$ cat config.mk
export PLATFORM = asap7
export DESIGN_NAME = mips_divider
export DESIGN_NICKNAME = d
export VERILOG_FILES = /design/src/rtl/mips_div_pkg.sv /design/src/rtl/mips_div_step.sv /design/src/rtl/mips_divider.sv
export SDC_FILE = /design/constraint.sdc
export NUM_CORES = 1
export LEC_CHECK = 0
export BUFFER_PORTS_ARGS = -buffer_cell BUFx2_ASAP7_75t_R
export CORE_AREA = 2 2 19.8 24.4
export CORNER = BC
export DETAILED_ROUTE_END_ITERATION = 6
export DIE_AREA = 0 0 21.8 26.4
export MAX_ROUTING_LAYER = M5
export PLACE_DENSITY_LB_ADDON = 0.3
export SETUP_SLACK_MARGIN = 20.0
export SLEW_MARGIN = 10
export SYNTH_ARGS = -nofsm -noshare
export SYNTH_HDL_FRONTEND = slang
export SYNTH_SLANG_ARGS = --single-unit
$ cat constraint.sdc
# times in ps, capacitances in fF
create_clock -name clk -period 560 [get_ports clk]
set_clock_uncertainty 15 [all_clocks]
set_input_delay 56 -clock clk [delete_from_list [all_inputs] [get_ports clk]]
set_output_delay 56 -clock clk [all_outputs]
set_load 3 [all_outputs]
$ cat src/rtl/mips_div_pkg.sv
// Shared types and constants for the multi-cycle divide unit.
// Early-out behaviour is enabled with MIPS_DIV_EARLY_OUT_EN.
package mips_div_pkg;

    typedef enum logic [1:0] {
        IDLE,
        RUN,
        FIX
    } div_state_e;

    localparam int DIV_WIDTH = 32;
    localparam int DIV_ITERS = DIV_WIDTH;

    localparam logic [DIV_WIDTH-1:0] DIV_ZERO_QUO = '1;

endpackage

$ cat src/rtl/mips_div_step.sv
// One restoring-division iteration: shift, trial subtract, select.
// Purely combinational; the top sequences it once per clock.
module mips_div_step #(
    parameter int WIDTH = 32
) (
    input  logic [WIDTH:0]   rem_in,
    input  logic [WIDTH-1:0] quo_in,
    input  logic [WIDTH-1:0] dvs,
    output logic [WIDTH:0]   rem_out,
    output logic [WIDTH-1:0] quo_out
);

    logic [WIDTH+1:0] shifted;
    logic [WIDTH+1:0] diff;
    logic             take;

    always_comb begin
        shifted = {rem_in, quo_in[WIDTH-1]};
        // One extra bit so a borrow is never confused with a large remainder
        diff    = shifted - {2'b00, dvs};
        take    = ~diff[WIDTH+1];
        rem_out = take ? diff[WIDTH:0] : shifted[WIDTH:0];
        quo_out = {quo_in[WIDTH-2:0], take};
    end

endmodule

$ cat src/rtl/mips_divider.sv
// Multi-cycle signed/unsigned divider producing HI (remainder) and LO (quotient).
// Define MIPS_DIV_EARLY_OUT_EN to skip iterations for zero or oversized divisors.
module mips_divider
    import mips_div_pkg::*;
#(
    parameter int WIDTH = DIV_WIDTH
) (
    input  logic             clk,
    input  logic             reset,
    input  logic             start,
    input  logic             is_signed,
    input  logic [WIDTH-1:0] dividend,
    input  logic [WIDTH-1:0] divisor,
    output logic             busy,
    output logic             done,
    output logic [WIDTH-1:0] quotient,
    output logic [WIDTH-1:0] remainder,
    output logic             div_by_zero
);

    localparam int CNT_W = $clog2(WIDTH) + 1;

    div_state_e state, state_nx;

    logic [CNT_W-1:0] count;
    logic [WIDTH:0]   pr, pr_nx;
    logic [WIDTH-1:0] q, q_nx;
    logic [WIDTH-1:0] dmag, raw;
    logic             qsign, rsign, dz;

    logic             a_neg, b_neg, early;
    logic [WIDTH-1:0] amag, bmag;

    assign a_neg = is_signed & dividend[WIDTH-1];
    assign b_neg = is_signed & divisor[WIDTH-1];
    assign amag  = a_neg ? -dividend : dividend;
    assign bmag  = b_neg ? -divisor : divisor;

`ifdef MIPS_DIV_EARLY_OUT_EN
    assign early = (divisor == '0) || (amag < bmag);
`else
    assign early = 1'b0;
`endif

    mips_div_step #(
        .WIDTH(WIDTH)
    ) u_step (
        .rem_in (pr),
        .quo_in (q),
        .dvs    (dmag),
        .rem_out(pr_nx),
        .quo_out(q_nx)
    );

    always_comb begin
        state_nx = state;
        unique case (state)
            IDLE: if (start) state_nx = early ? FIX : RUN;
            RUN:  if (count == CNT_W'(WIDTH - 1)) state_nx = FIX;
            FIX:  state_nx = IDLE;
            default: state_nx = IDLE;
        endcase
    end

    assign busy = (state != IDLE);

    always_ff @(posedge clk or posedge reset) begin
        if (reset) begin
            state       <= IDLE;
            count       <= '0;
            pr          <= '0;
            q           <= '0;
            dmag        <= '0;
            raw         <= '0;
            qsign       <= 1'b0;
            rsign       <= 1'b0;
            dz          <= 1'b0;
            done        <= 1'b0;
            quotient    <= '0;
            remainder   <= '0;
            div_by_zero <= 1'b0;
        end else begin
            state <= state_nx;
            done  <= 1'b0;
            unique case (state)
                IDLE: begin
                    if (start) begin
                        count <= '0;
                        qsign <= a_neg ^ b_neg;
                        rsign <= a_neg;
                        raw   <= dividend;
                        dz    <= (divisor == '0);
                        dmag  <= bmag;
                        // Early out leaves the whole dividend as remainder
                        pr    <= early ? {1'b0, amag} : '0;
                        q     <= early ? '0 : amag;
                    end
                end
                RUN: begin
                    pr    <= pr_nx;
                    q     <= q_nx;
                    count <= count + 1'b1;
                end
                FIX: begin
                    done        <= 1'b1;
                    div_by_zero <= dz;
                    quotient    <= dz ? WIDTH'(DIV_ZERO_QUO)
                                      : (qsign ? -q : q);
                    remainder   <= dz ? raw
                                      : WIDTH'(rsign ? -pr : pr);
                end
                default: ;
            endcase
        end
    end

endmodule
==> results by group, run 1 <==
Run status
  – Status: finished clean

Logic synthesis
  – Share of the synthesized area in the top cell type: 36.4%
  – Post-synthesis compound-gate area fraction: about a quarter
  – Synth area leader: DFFASRHQNx1
  – Synthesized-area fraction occupied by adder cells: about 1.4%
  – Yosys warns: 1
  – Largest family of logic cells by synthesized area: compound AO/OA/AOI/OAI gates
  – Synth top cells by count: 206 x DFFASRHQNx1, 145 x INVx1, 140 x OA21x2, 134 x XNOR2x2, 133 x AO21x1
  – Synthesized area: 215 µm²
  – Yosys reg bits: about 210
  – Most common cell in the synthesized netlist: DFFASRHQNx1
  – XOR/XNOR share of the synthesized area: 12.1%
  – Area fraction in and, or, nand and nor cells after synthesis: a little under a fifth
  – Asr flop ratio synth: 100%
  – Ranking of synthesized cells by area: DFFASRHQNx1 36%, XNOR2x2 10%, OA21x2 6.7%
  – Synth Instances: ~1.6k
  – Syn Area/Cell: roughly 0.14 µm²
  – Most used DFF post-synth: DFFASRHQNx1
  – Library cells used by synthesis: 41
  – Seq/Total Area, Yosys: a little over a third

Timing
  – Final Hold Fails: 0
  – RSZ-0062 raised after global routing: no
  – Slew HR: between 20% and 30%
  – FMAX: between 2 and 2.5 GHz
  – Worst setup margin: 134 ps
  – Final Cycle Share: 76.1%
  – Final Max Slew Viols: 0
  – Tightest Pin Transition: 224 ps
  – Setup-failing EPs final: 0
  – Total negative slack: 0 ps
  – Time the worst path needs with I/O delays and setup: 426 ps

CTS
  – Clk sink count: ~210
  – Setup Buffers After CTS: 0
  – TritonCTS clock tree: built
  – Worst-Skew Late Latency: about 63 ps
  – CTS Buf Count: 12
  – H-tree levels: 1
  – CTS clk-pin slew, worst paths: 14 ps
  – Hold buffer count at cts: 36
  – CTS Root Cell: BUFx8
  – Max Root-Sink Buffers: 3
  – Cts repair resizes: 0

Detailed routing
  – DR WL M4: approximately 420 µm
  – Post-route antenna net violation count: 0
  – Drt wl/cell: 2.19 µm
  – Iteration-0 DRC Markers: roughly 400
  – Vias per inst: 7.46
  – M3 WL: 2.33 mm
  – Final WL: between 4 and 5 mm
  – DRC violations left: 0
  – WL M2: 1.56 mm
  – Top layer reached by signal wires: M5
  – Drt pass-1 iters: 4
  – Via count: between 15k and 20k

Final layout
  – Util after Layout: between 60% and 70%
  – Area Overhead vs Synth: 11.6%
  – ANT cells: 0
  – Finished Cell Area: ~240 µm²
  – Nets@finish: roughly 1.9k
  – Layout cell share with drive strength beyond 1: 38.8%

Floorplan
  – Core area: a little under 400 µm²
  – Num rows: 82
  – Die Y: 26.4 µm
  – DIE AREA: approximately 580 µm²
  – Starting Density: about 55%
  – Die W: ~22 µm
  – Ports: about 140

Worst setup path
  – Crit path buf inv count: 2
  – Slowest cell on the critical path: XNOR2x2
  – Worst-path maximum fanout: 44
  – Crit-path cells: INVx1, OA211x2, OR4x1, OA211x2, OR4x1, OR4x1, XNOR2x2, BUFx6f, AND4x1, OA21x2, OR3x1
  – R2R depth: 11
  – Cell mode on critical path: OR4x1
  – Critical path launch point type: flop
  – Critical path capture point type: flop
  – Critical path class: reg -> reg
  – Critical path depth: 11
  – Slowest cell delay on critical path: ~69 ps
  – Top Family by Delay on Critical Path: simple AND/OR/NAND/NOR gates
  – Arrival time at the worst endpoint: approximately 460 ps
  – CP required: 594 ps

Global route
  – First-pass GRT wire length: around 7.0 mm
  – Number of global-route vias before repair: 13.7k
  – Gr ovfl total: 0
  – Total Routing Usage GR: 11.7%
  – Largest net degree at the start of global routing: just over 100

Power
  – Pwr Total: 4.41 mW
  – Peak VDD IR: between 7 and 8 mV
  – PwrDens: ~18,000 nW/µm²
  – Static leakage: around 140 nW

Min path
  – Hold Path Class: in -> async

Placed design
  – Routability congestion estimate from global placement: ~0.70
  – Port bufs: between 100 and 150
  – DP Worst Slack: roughly 100 ps
  – HPWL after DPL: between 3 and 4 mm
  – Placed Area: between 200 and 250 µm²

Flow run
  – Max capacitance violation total: 0
==> tightest hold or removal path, stage by stage <==
cell and delay [ps]:
BUFx2 10, BUFx2 13, INVx3 23
==> power breakdown <==
part | internal (mW) | switching [mW] | total [mW]
Sequential | 0.875 | 0.338 | 1.21
Clock | 0.214 | 0.192 | 0.406
Combinational | 1.58 | 1.21 | 2.79
Total | 2.67 | 1.74 | 4.41
==> area by class of cell <==
class,instances,area (µm²)
clock buffer,17,4.29
clock inverter,2,0.190
fill,2154,152
inverter,145,6.37
multi-input combinational,1100,123
sequential,206,78.1
tap,164,4.78
tie,206,9.01
timing repair buffer,182,13.9
==> metrics by stage <==
stage	instances	hold slack (ps)
6_report	2022	1.69
5_1_grt	2022	1.23
4_1_cts	2021	0.223
3_5_place_dp	1966	23.5
3_3_place_gp	1966	23.3
2_1_floorplan	1756	22.2
==> registers in the layout, summed over array words and instances, names as in the netlist <==
| signal | cells |
|---|---|
| done | 1 |
| qsign | 1 |
| q | 32 |
| state | 2 |
| rsign | 1 |
| dmag | 32 |
| pr | 33 |
| remainder | 32 |
| quotient | 32 |
| dz | 1 |
| count | 6 |
| raw | 32 |
| div_by_zero | 1 |
==> per-layer routing <==
| metal | up-vias | track usage, % |
|---|---|---|
| M1 | 5762 | - |
| M2 | 8472 | 20.1 |
| M3 | 760 | 19.8 |
| M4 | 87 | 1.67 |
| M5 | 0 | 1.95 |
| M6 | 0 | - |
| M7 | - | - |
==> cells by family after synthesis <==
family / count (synthesis)
AO/OA/AOI/OAI: 494
AND/OR/NAND/NOR: 421
buffers and inverters: 244
flip-flops: 206
XOR/XNOR: 162
adder cells (fa/ha/maj): 23
other: 1
==> cells in the final DEF (no fill, tap or decap), types with 18 or more instances in the layout <==
| master | count |
|---|---|
| DFFASRHQNx1 | 206 |
| TIEHIx1 | 206 |
| BUFx2 | 172 |
| INVx1 | 144 |
| OA21x2 | 140 |
| XNOR2x2 | 134 |
| AO21x1 | 133 |
| AND2x2 | 85 |
| NAND2x1 | 83 |
| AND3x1 | 62 |
| OR3x1 | 54 |
| OAI21x1 | 54 |
| OR2x2 | 45 |
| OA211x2 | 34 |
| AOI21x1 | 32 |
| AO32x1 | 27 |
| XOR2x2 | 27 |
| AOI22x1 | 25 |
| MAJx2 | 22 |
| AND4x1 | 21 |
| NOR2x1 | 20 |
| NAND3x1 | 18 |
==> worst paths after layout <==
kind,from,endpoint,slack (ps)
min reg2reg,quotient[13],quotient[13],23
min in group clk,divisor[4],dmag[4],2
max reg2reg,pr[24],pr[29],134
max,pr[24],pr[29],134
max in group asynchronous,reset,pr[4],420
min,reset,quotient[30],2
(Power assumes the default switching activity.)
==> run 2: changes to the inputs <==
==> constraint.sdc (replaced) <==
# times in ps, capacitances in fF
create_clock -name clk -period 360 [get_ports clk]
set_clock_uncertainty 15 [all_clocks]
set_input_delay 36 -clock clk [delete_from_list [all_inputs] [get_ports clk]]
set_output_delay 36 -clock clk [all_outputs]
set_load 3 [all_outputs]
==> run 2 against run 1 <==
  * First-iteration DRC count is 12% lower
  * Utilization grew 4.7 points
  * Via count rose by 7.1%
  * Critical path depth did not move
  * Sequential power increased by 45%
  * Largest power group unchanged
==> results by group, run 2 (synthesized netlist as in run 1, its figures left out) <==
Timing
  – Slew HR: 33.2% (was 29.8%)
  – Final Cycle Share: 95.3% (was 76.1%)
  – Setup-failing EPs final: 0 (unchanged)
  – Final Max Slew Viols: 0 (unchanged)
  – FMAX: 2.91 GHz (was 2.35 GHz)
  – Tightest Pin Transition: 214 ps (was 224 ps)
  – Final Hold Fails: 0 (unchanged)
  – Time the worst path needs with I/O delays and setup: 343 ps (was 426 ps)
  – Total negative slack: 0 ps (unchanged)
  – RSZ-0062 raised after global routing: yes (was no)

Power
  – Peak VDD IR: 9.04 mV (was 7.22 mV)
  – Static leakage: 157 nW (was 142 nW)
  – PwrDens: 28,800 nW/µm² (was 18,400 nW/µm²)
  – Pwr Total: 7.43 mW (was 4.41 mW)

Worst setup path
  – Critical path capture point type: flop (unchanged)
  – Cell mode on critical path: OR4x1 (unchanged)
  – Reg2Reg Launch Point: pr[23] (was pr[24])
  – Slowest cell delay on critical path: 51 ps (was 69 ps)
  – Crit-path cells: INVx1, OA211x2, OR4x1, OA211x2, OR4x1, OR4x1, XNOR2x2, BUFx6f, OA21x2, XNOR2x2, AO32x1 (was INVx1, OA211x2, OR4x1, OA211x2, OR4x1, OR4x1, XNOR2x2, BUFx6f, AND4x1, OA21x2, OR3x1)
  – Worst Setup SP: pr[23] (was pr[24])
  – Reg-to-Reg End: pr[9] (was pr[29])
  – Crit path buf inv count: 2 (unchanged)
  – Critical path launch point type: flop (unchanged)
  – Critical path class: reg -> reg (unchanged)
  – Worst-path maximum fanout: 7 (was 44)
  – Reg-to-reg slack, setup: 17 ps (was 134 ps)
  – CP required: 392 ps (was 594 ps)
  – Top Family by Delay on Critical Path: compound AO/OA/AOI/OAI gates (was simple AND/OR/NAND/NOR gates)
  – R2R depth: 11 (unchanged)
  – Arrival time at the worst endpoint: 375 ps (was 460 ps)
  – Slowest cell on the critical path: DFFASRHQNx1 (was XNOR2x2)

Final layout
  – Util after Layout: 65.8% (was 61.1%)
  – Finished Cell Area: 258 µm² (was 240 µm²)
  – Layout cell share with drive strength beyond 1: 45.0% (was 38.8%)
  – Largest Register: pr (unchanged)
  – Nets@finish: 2,117 (was 1,922)
  – Commonest non-fill, non-tap cells in the layout: 245 x BUFx2, 206 x DFFASRHQNx1, 206 x TIEHIx1 (was 206 x DFFASRHQNx1, 206 x TIEHIx1, 172 x BUFx2)
  – ANT cells: 0 (unchanged)
  – Max FFs per register: 33 (unchanged)
  – Most common cell after layout, fill and taps aside: BUFx2
  – Fillers: 2,096 (was 2,154)
  – Area Overhead vs Synth: 20.1% (was 11.6%)

CTS
  – H-tree levels: 1 (unchanged)
  – CTS Root Cell: BUFx8 (unchanged)
  – TritonCTS clock tree: built (unchanged)
  – Clk sink count: 206 (unchanged)
  – Worst-Skew Late Latency: 63 ps (about the same)
  – CTS Buf Count: 13 (was 12)
  – CTS clk-pin slew, worst paths: 16 ps (was 14 ps)
  – Max Root-Sink Buffers: 3 (unchanged)

Detailed routing
  – Via count: 16.1k (was 15.1k)
  – DRC violations left: 0 (unchanged)
  – Iteration-0 DRC Markers: 349 (was 396)
  – Vias per inst: 7.28 (was 7.46)
  – Drt wl/cell: 2.13 µm (was 2.19 µm)
  – Final WL: 4.73 mm (was 4.44 mm)
  – Drt pass-1 iters: 4 (unchanged)
  – Post-route antenna net violation count: 0 (unchanged)

Global route
  – Largest net degree at the start of global routing: 73 (was 103)
  – First-pass GRT wire length: 7.44 mm (was 7.00 mm)
  – Number of global-route vias before repair: 14.8k (was 13.7k)
  – Total Routing Usage GR: 12.5% (was 11.7%)
  – Gr ovfl total: 0 (unchanged)

Floorplan
  – Die W: 21.8 µm (unchanged)
  – DIE AREA: 576 µm² (unchanged)
  – Ports: 135 (unchanged)
  – Starting Density: 54.8% (unchanged)
  – Core area: 392 µm² (unchanged)
  – Num rows: 82 (unchanged)
  – Die Y: 26.4 µm (unchanged)

Min path
  – Hold Path Class: in -> reg (was in -> async)
  – Worst Hold Path Cells: 4
  – Worst hold start: divisor[24]
  – Worst Hold End: dmag[24]

Flow run
  – Max capacitance violation total: 0 (unchanged)

Run status
  – Status: finished clean (unchanged)

Placed design
  – Placed Area: 240 µm² (was 232 µm²)
  – Routability congestion estimate from global placement: 0.701 (was 0.697)
  – HPWL after DPL: 3.62 mm (was 3.41 mm)
  – Port bufs: 134 (unchanged)
-- run 2: cell types whose count changed in the layout (fill, tap and decap cells not counted), sizes merged --
cell / before / now
CKINVDC: 0 / 1
INV: 147 / 149
BUF: 199 / 392
-- run 2: worst max-delay path by stage --
stage	cells after the start	endpoint	slack [ps]
finish	11	pr[9]	17
floorplan	11	dmag[30]	-20
CTS	13	pr[16]	20
detailed placement	11	dmag[30]	-10
global route	13	pr[16]	13
global placement	11	dmag[30]	-8
-- run 2: timing repair --
item / CTS / global route
gates cloned: 2 / 0
endpoints found under the hold margin: 159 / 3
endpoints found under the setup margin: 28 / 29
pin swaps: 7 / 10
setup buffers: 15 / 21
gates resized for setup: 11 / 15
hold buffers: 115 / 3
-- run 2: worst min-delay path, cell delays in order --
cell and delay, ps:
BUFx2 10, BUFx2 15, AND4x2 24, AOI211x1 7
-- run 2: area by class of cell --
| type | instances | area (µm²) | area share [%] |
|---|---|---|---|
| clock inverter | 5 | 0.729 | 0.283 |
| multi-input combinational | 1100 | 124 | 47.9 |
| tap | 164 | 4.78 | 1.85 |
| tie | 206 | 9.01 | 3.49 |
| inverter | 145 | 6.43 | 2.49 |
| sequential | 206 | 78.1 | 30.3 |
| clock buffer | 16 | 4.37 | 1.70 |
| timing repair buffer | 376 | 30.9 | 12.0 |
-- run 2: routing by layer --
| metal | vias to the layer above | track usage [%] | wire length (µm) |
|---|---|---|---|
| M5 | 0 | 1.98 | 146 |
| M3 | 867 | 21.9 | 2530 |
| M1 | 6153 | - | - |
| M6 | 0 | - | 0 |
| M7 | - | - | 0 |
| M2 | 9003 | 20.8 | 1650 |
| M4 | 123 | 1.33 | 404 |
-- run 2: report_power, final --
part	switching [mW]	internal [mW]	total (mW)	leakage (nW)
Sequential	0.393	1.36	1.75	25.1
Clock	0.321	0.353	0.674	4.79
Combinational	2.17	2.84	5.01	127
-- run 2: through the flow --
stage	std cells	hold slack (ps)	setup WS, ps
3_5_place_dp	2041	23.5	-9.86
5_1_grt	2218	0.104	13.1
3_3_place_gp	2041	23.3	-8.02
4_1_cts	2194	0.130	20.4
2_1_floorplan	1756	22.2	-19.9
6_report	2218	1.43	16.9
==> run 3: changes to the inputs <==
--- a/config.mk
+++ b/config.mk
@@ -6,6 +6,7 @@
 export NUM_CORES = 1
 export LEC_CHECK = 0
 export BUFFER_PORTS_ARGS = -buffer_cell BUFx2_ASAP7_75t_R
+export CAP_MARGIN = 25
 export CORE_AREA = 2 2 19.8 24.4
 export CORNER = BC
 export DETAILED_ROUTE_END_ITERATION = 6
@@ -13,7 +14,7 @@
 export MAX_ROUTING_LAYER = M5
 export PLACE_DENSITY_LB_ADDON = 0.3
 export SETUP_SLACK_MARGIN = 20.0
-export SLEW_MARGIN = 10
+export SLEW_MARGIN = 5
 export SYNTH_ARGS = -nofsm -noshare
 export SYNTH_HDL_FRONTEND = slang
 export SYNTH_SLANG_ARGS = --single-unit
==> constraint.sdc (replaced) <==
# times in ps, capacitances in fF
create_clock -name clk -period 345 [get_ports clk]
set_clock_uncertainty 15 [all_clocks]
set_input_delay 34.5 -clock clk [delete_from_list [all_inputs] [get_ports clk]]
set_output_delay 34.5 -clock clk [all_outputs]
set_load 3 [all_outputs]
==> run 3 against run 2 <==
  * Non-clock buffer count grew 34
  * Die area did not move
  * Critical path depth is 2 higher
  * Flip-flop and latch count unchanged
  * Maximum frequency is 1.3% higher
  * Final area grew 1.0%
  * Global-route usage is essentially flat
  * Clock-buffer cell count up 3
  * Sequential share of layout area fell by 0.30 points
  * First-iteration DRC count shrank 16%
  * Worst setup slack got worse by 11 ps
  * Via count is 0.20% lower
==> results by group, run 3 (synthesized netlist as in run 1, its figures left out) <==
Run status
  – Status: finished clean (unchanged)

Floorplan
  – Core area: 392 µm² (unchanged)
  – Die Y: 26.4 µm (unchanged)
  – Die W: 21.8 µm (unchanged)
  – DIE AREA: 576 µm² (unchanged)
  – Starting Density: 54.8% (unchanged)
  – Ports: 135 (unchanged)
  – Num rows: 82 (unchanged)

Worst setup path
  – Reg2Reg Launch Point: dmag[0] (was pr[23])
  – Critical path launch point type: flop (unchanged)
  – CP required: 374 ps (was 392 ps)
  – Worst-path maximum fanout: 11 (was 7)
  – Critical path capture point type: flop (unchanged)
  – Reg-to-Reg End: pr[21] (was pr[9])
  – Critical path class: reg -> reg (unchanged)
  – Reg-to-reg slack, setup: 6 ps (was 17 ps)
  – R2R depth: 13 (was 11)
  – Arrival time at the worst endpoint: 368 ps (was 375 ps)

Flow run
  – Max capacitance violation total: 0 (unchanged)

Placed design
  – Port bufs: 134 (unchanged)
  – Routability congestion estimate from global placement: 0.727 (was 0.701)
  – HPWL after DPL: 3.65 mm (was 3.62 mm)
  – Placed Area: 243 µm² (was 240 µm²)
  – Placed insts: 2,075 (was 2,041)

Timing
  – Time the worst path needs with I/O delays and setup: 339 ps (was 343 ps)
  – Hold_ws: 1.45 ps (was 1.43 ps)
  – Final Cycle Share: 98.2% (was 95.3%)
  – FMAX: 2.95 GHz (was 2.91 GHz)
  – Final Max Slew Viols: 0 (unchanged)
  – Final Hold Fails: 0 (unchanged)
  – RSZ-0062 raised after global routing: yes (unchanged)
  – Tightest Pin Transition: 147 ps (was 214 ps)
  – Slew HR: 54.1% (was 33.2%)
  – Total negative slack: 0 ps (unchanged)
  – Setup-failing EPs final: 0 (unchanged)

Final layout
  – Post-Layout Cell Count: 2,251 (was 2,218)
  – Nets@finish: 2,150 (was 2,117)
  – Commonest non-fill, non-tap cells in the layout: 266 x BUFx2, 206 x DFFASRHQNx1, 206 x TIEHIx1 (was 245 x BUFx2, 206 x DFFASRHQNx1, 206 x TIEHIx1)
  – Fillers: 2,038 (was 2,096)
  – Finished Cell Area: 261 µm² (was 258 µm²)
  – ANT cells: 0 (unchanged)
  – Max FFs per register: 33 (unchanged)
  – Area Overhead vs Synth: 21.4% (was 20.1%)
  – Largest Register: pr (unchanged)
  – Reg area: 78.1 µm² (unchanged)
  – Most common cell after layout, fill and taps aside: BUFx2 (unchanged)
  – Multi-input logic area: 124 µm² (about the same)
  – Layout cell share with drive strength beyond 1: 46.1% (was 45.0%)

CTS
  – TritonCTS clock tree: built (unchanged)
  – CTS Root Cell: BUFx8 (unchanged)
  – Clk sink count: 206 (unchanged)
  – H-tree levels: 1 (unchanged)
  – CTS Buf Count: 12 (was 13)
  – CTS clk-pin slew, worst paths: 15 ps (was 16 ps)
  – Worst-Skew Late Latency: 62 ps (was 63 ps)
  – Max Root-Sink Buffers: 3 (unchanged)

Min path
  – Worst Hold Path Cells: 4 (unchanged)
  – Worst Hold End: dmag[20] (was dmag[24])
  – Hold Path Class: in -> reg (unchanged)
  – Worst hold start: divisor[20] (was divisor[24])

Power
  – Peak VDD IR: 12.9 mV (was 9.04 mV)
  – Pwr Total: 7.70 mW (was 7.43 mW)
  – Static leakage: 159 nW (was 157 nW)
  – PwrDens: 29,500 nW/µm² (was 28,800 nW/µm²)

Global route
  – Gr ovfl total: 0 (unchanged)
  – Largest net degree at the start of global routing: 70 (was 73)
  – First-pass GRT wire length: 7.46 mm (was 7.44 mm)
  – Total Routing Usage GR: 12.5% (about the same)
  – Number of global-route vias before repair: 14.7k (was 14.8k)

Detailed routing
  – Via count: 16.1k (about the same)
  – Drt pass-1 iters: 4 (unchanged)
  – Post-route antenna net violation count: 0 (unchanged)
  – Iteration-0 DRC Markers: 294 (was 349)
  – Vias per inst: 7.16 (was 7.28)
  – Final WL: 4.72 mm (was 4.73 mm)
  – DRC violations left: 0 (unchanged)
  – Drt wl/cell: 2.10 µm (was 2.13 µm)
run 3: changes by cell type in the layout (fill, tap and decap cells not counted), moves of 2 or more:
cell / change
BUFx6f: -4
INVx1: -2
INVx4: -2
BUFx2: +21
BUFx8: +2
BUFx3: +19
AND3x4: +2
run 3: worst max path at each step:
stage	from	to	depth (start not counted)	slack (ps)
2_1_floorplan	divisor[0]	dmag[30]	11	-33
3_3_place_gp	divisor[0]	dmag[30]	11	-22
3_5_place_dp	divisor[0]	dmag[30]	11	-24
4_1_cts	dmag[0]	pr[21]	13	9
5_1_grt	q[31]	pr[10]	13	0.6
6_report	dmag[0]	pr[21]	13	6
run 3: worst max-delay path: stages, from the launching register on:
cell	delay (ps)
DFFASRHQNx1	48
INVx2	10
AND2x4	16
FAx1	16
AO21x1	21
AO221x1	22
AND2x2	16
OA211x2	25
OR4x1	29
XNOR2x2	24
BUFx6f	16
AND3x1	20
XNOR2x2	21
AO32x1	17
run 3: what timing repair did:
item,in CTS,in global routing
hold buffers,135,2
setup buffers,11,8
gates resized for setup,1,12
setup endpoints to repair,32,39
pin swaps,2,13
endpoints found under the hold margin,108,2
run 3: stage by stage:
stage / setup slack [ps] / util, %
after floorplan: -33.4 / -
after global routing: 0.598 / 66.5
after global placement: -21.7 / 62.1
after CTS: 9.28 / 66.1
after detailed placement: -23.7 / 62.1
final: 6.21 / 66.5
run 3: metal layers:
metal	share of wire (%)	routed length, µm	global-route usage [%]
M7	0	0	-
M6	0	0	-
M5	3.2	152	2.08
M4	8.6	407	1.39
M3	53	2490	21.4
M2	35	1670	21.3
run 3: area by class of cell:
class / count / share of cell area [%]
multi-input cells: 1100 / 47.6
flip-flops and latches: 206 / 30.0
repair buffers: 410 / 12.7
tie cells: 206 / 3.46
inverters: 145 / 2.48
clock buffers: 19 / 1.90
well taps: 164 / 1.83
clock inverters: 1 / 0.0392
run 3: report_power, final:
| group | internal (mW) | total (mW) | switching, mW |
|---|---|---|---|
| Sequential | 1.42 | 1.82 | 0.399 |
| Clock | 0.403 | 0.719 | 0.316 |
| Combinational | 2.91 | 5.16 | 2.25 |
| Total | 4.73 | 7.70 | 2.97 |
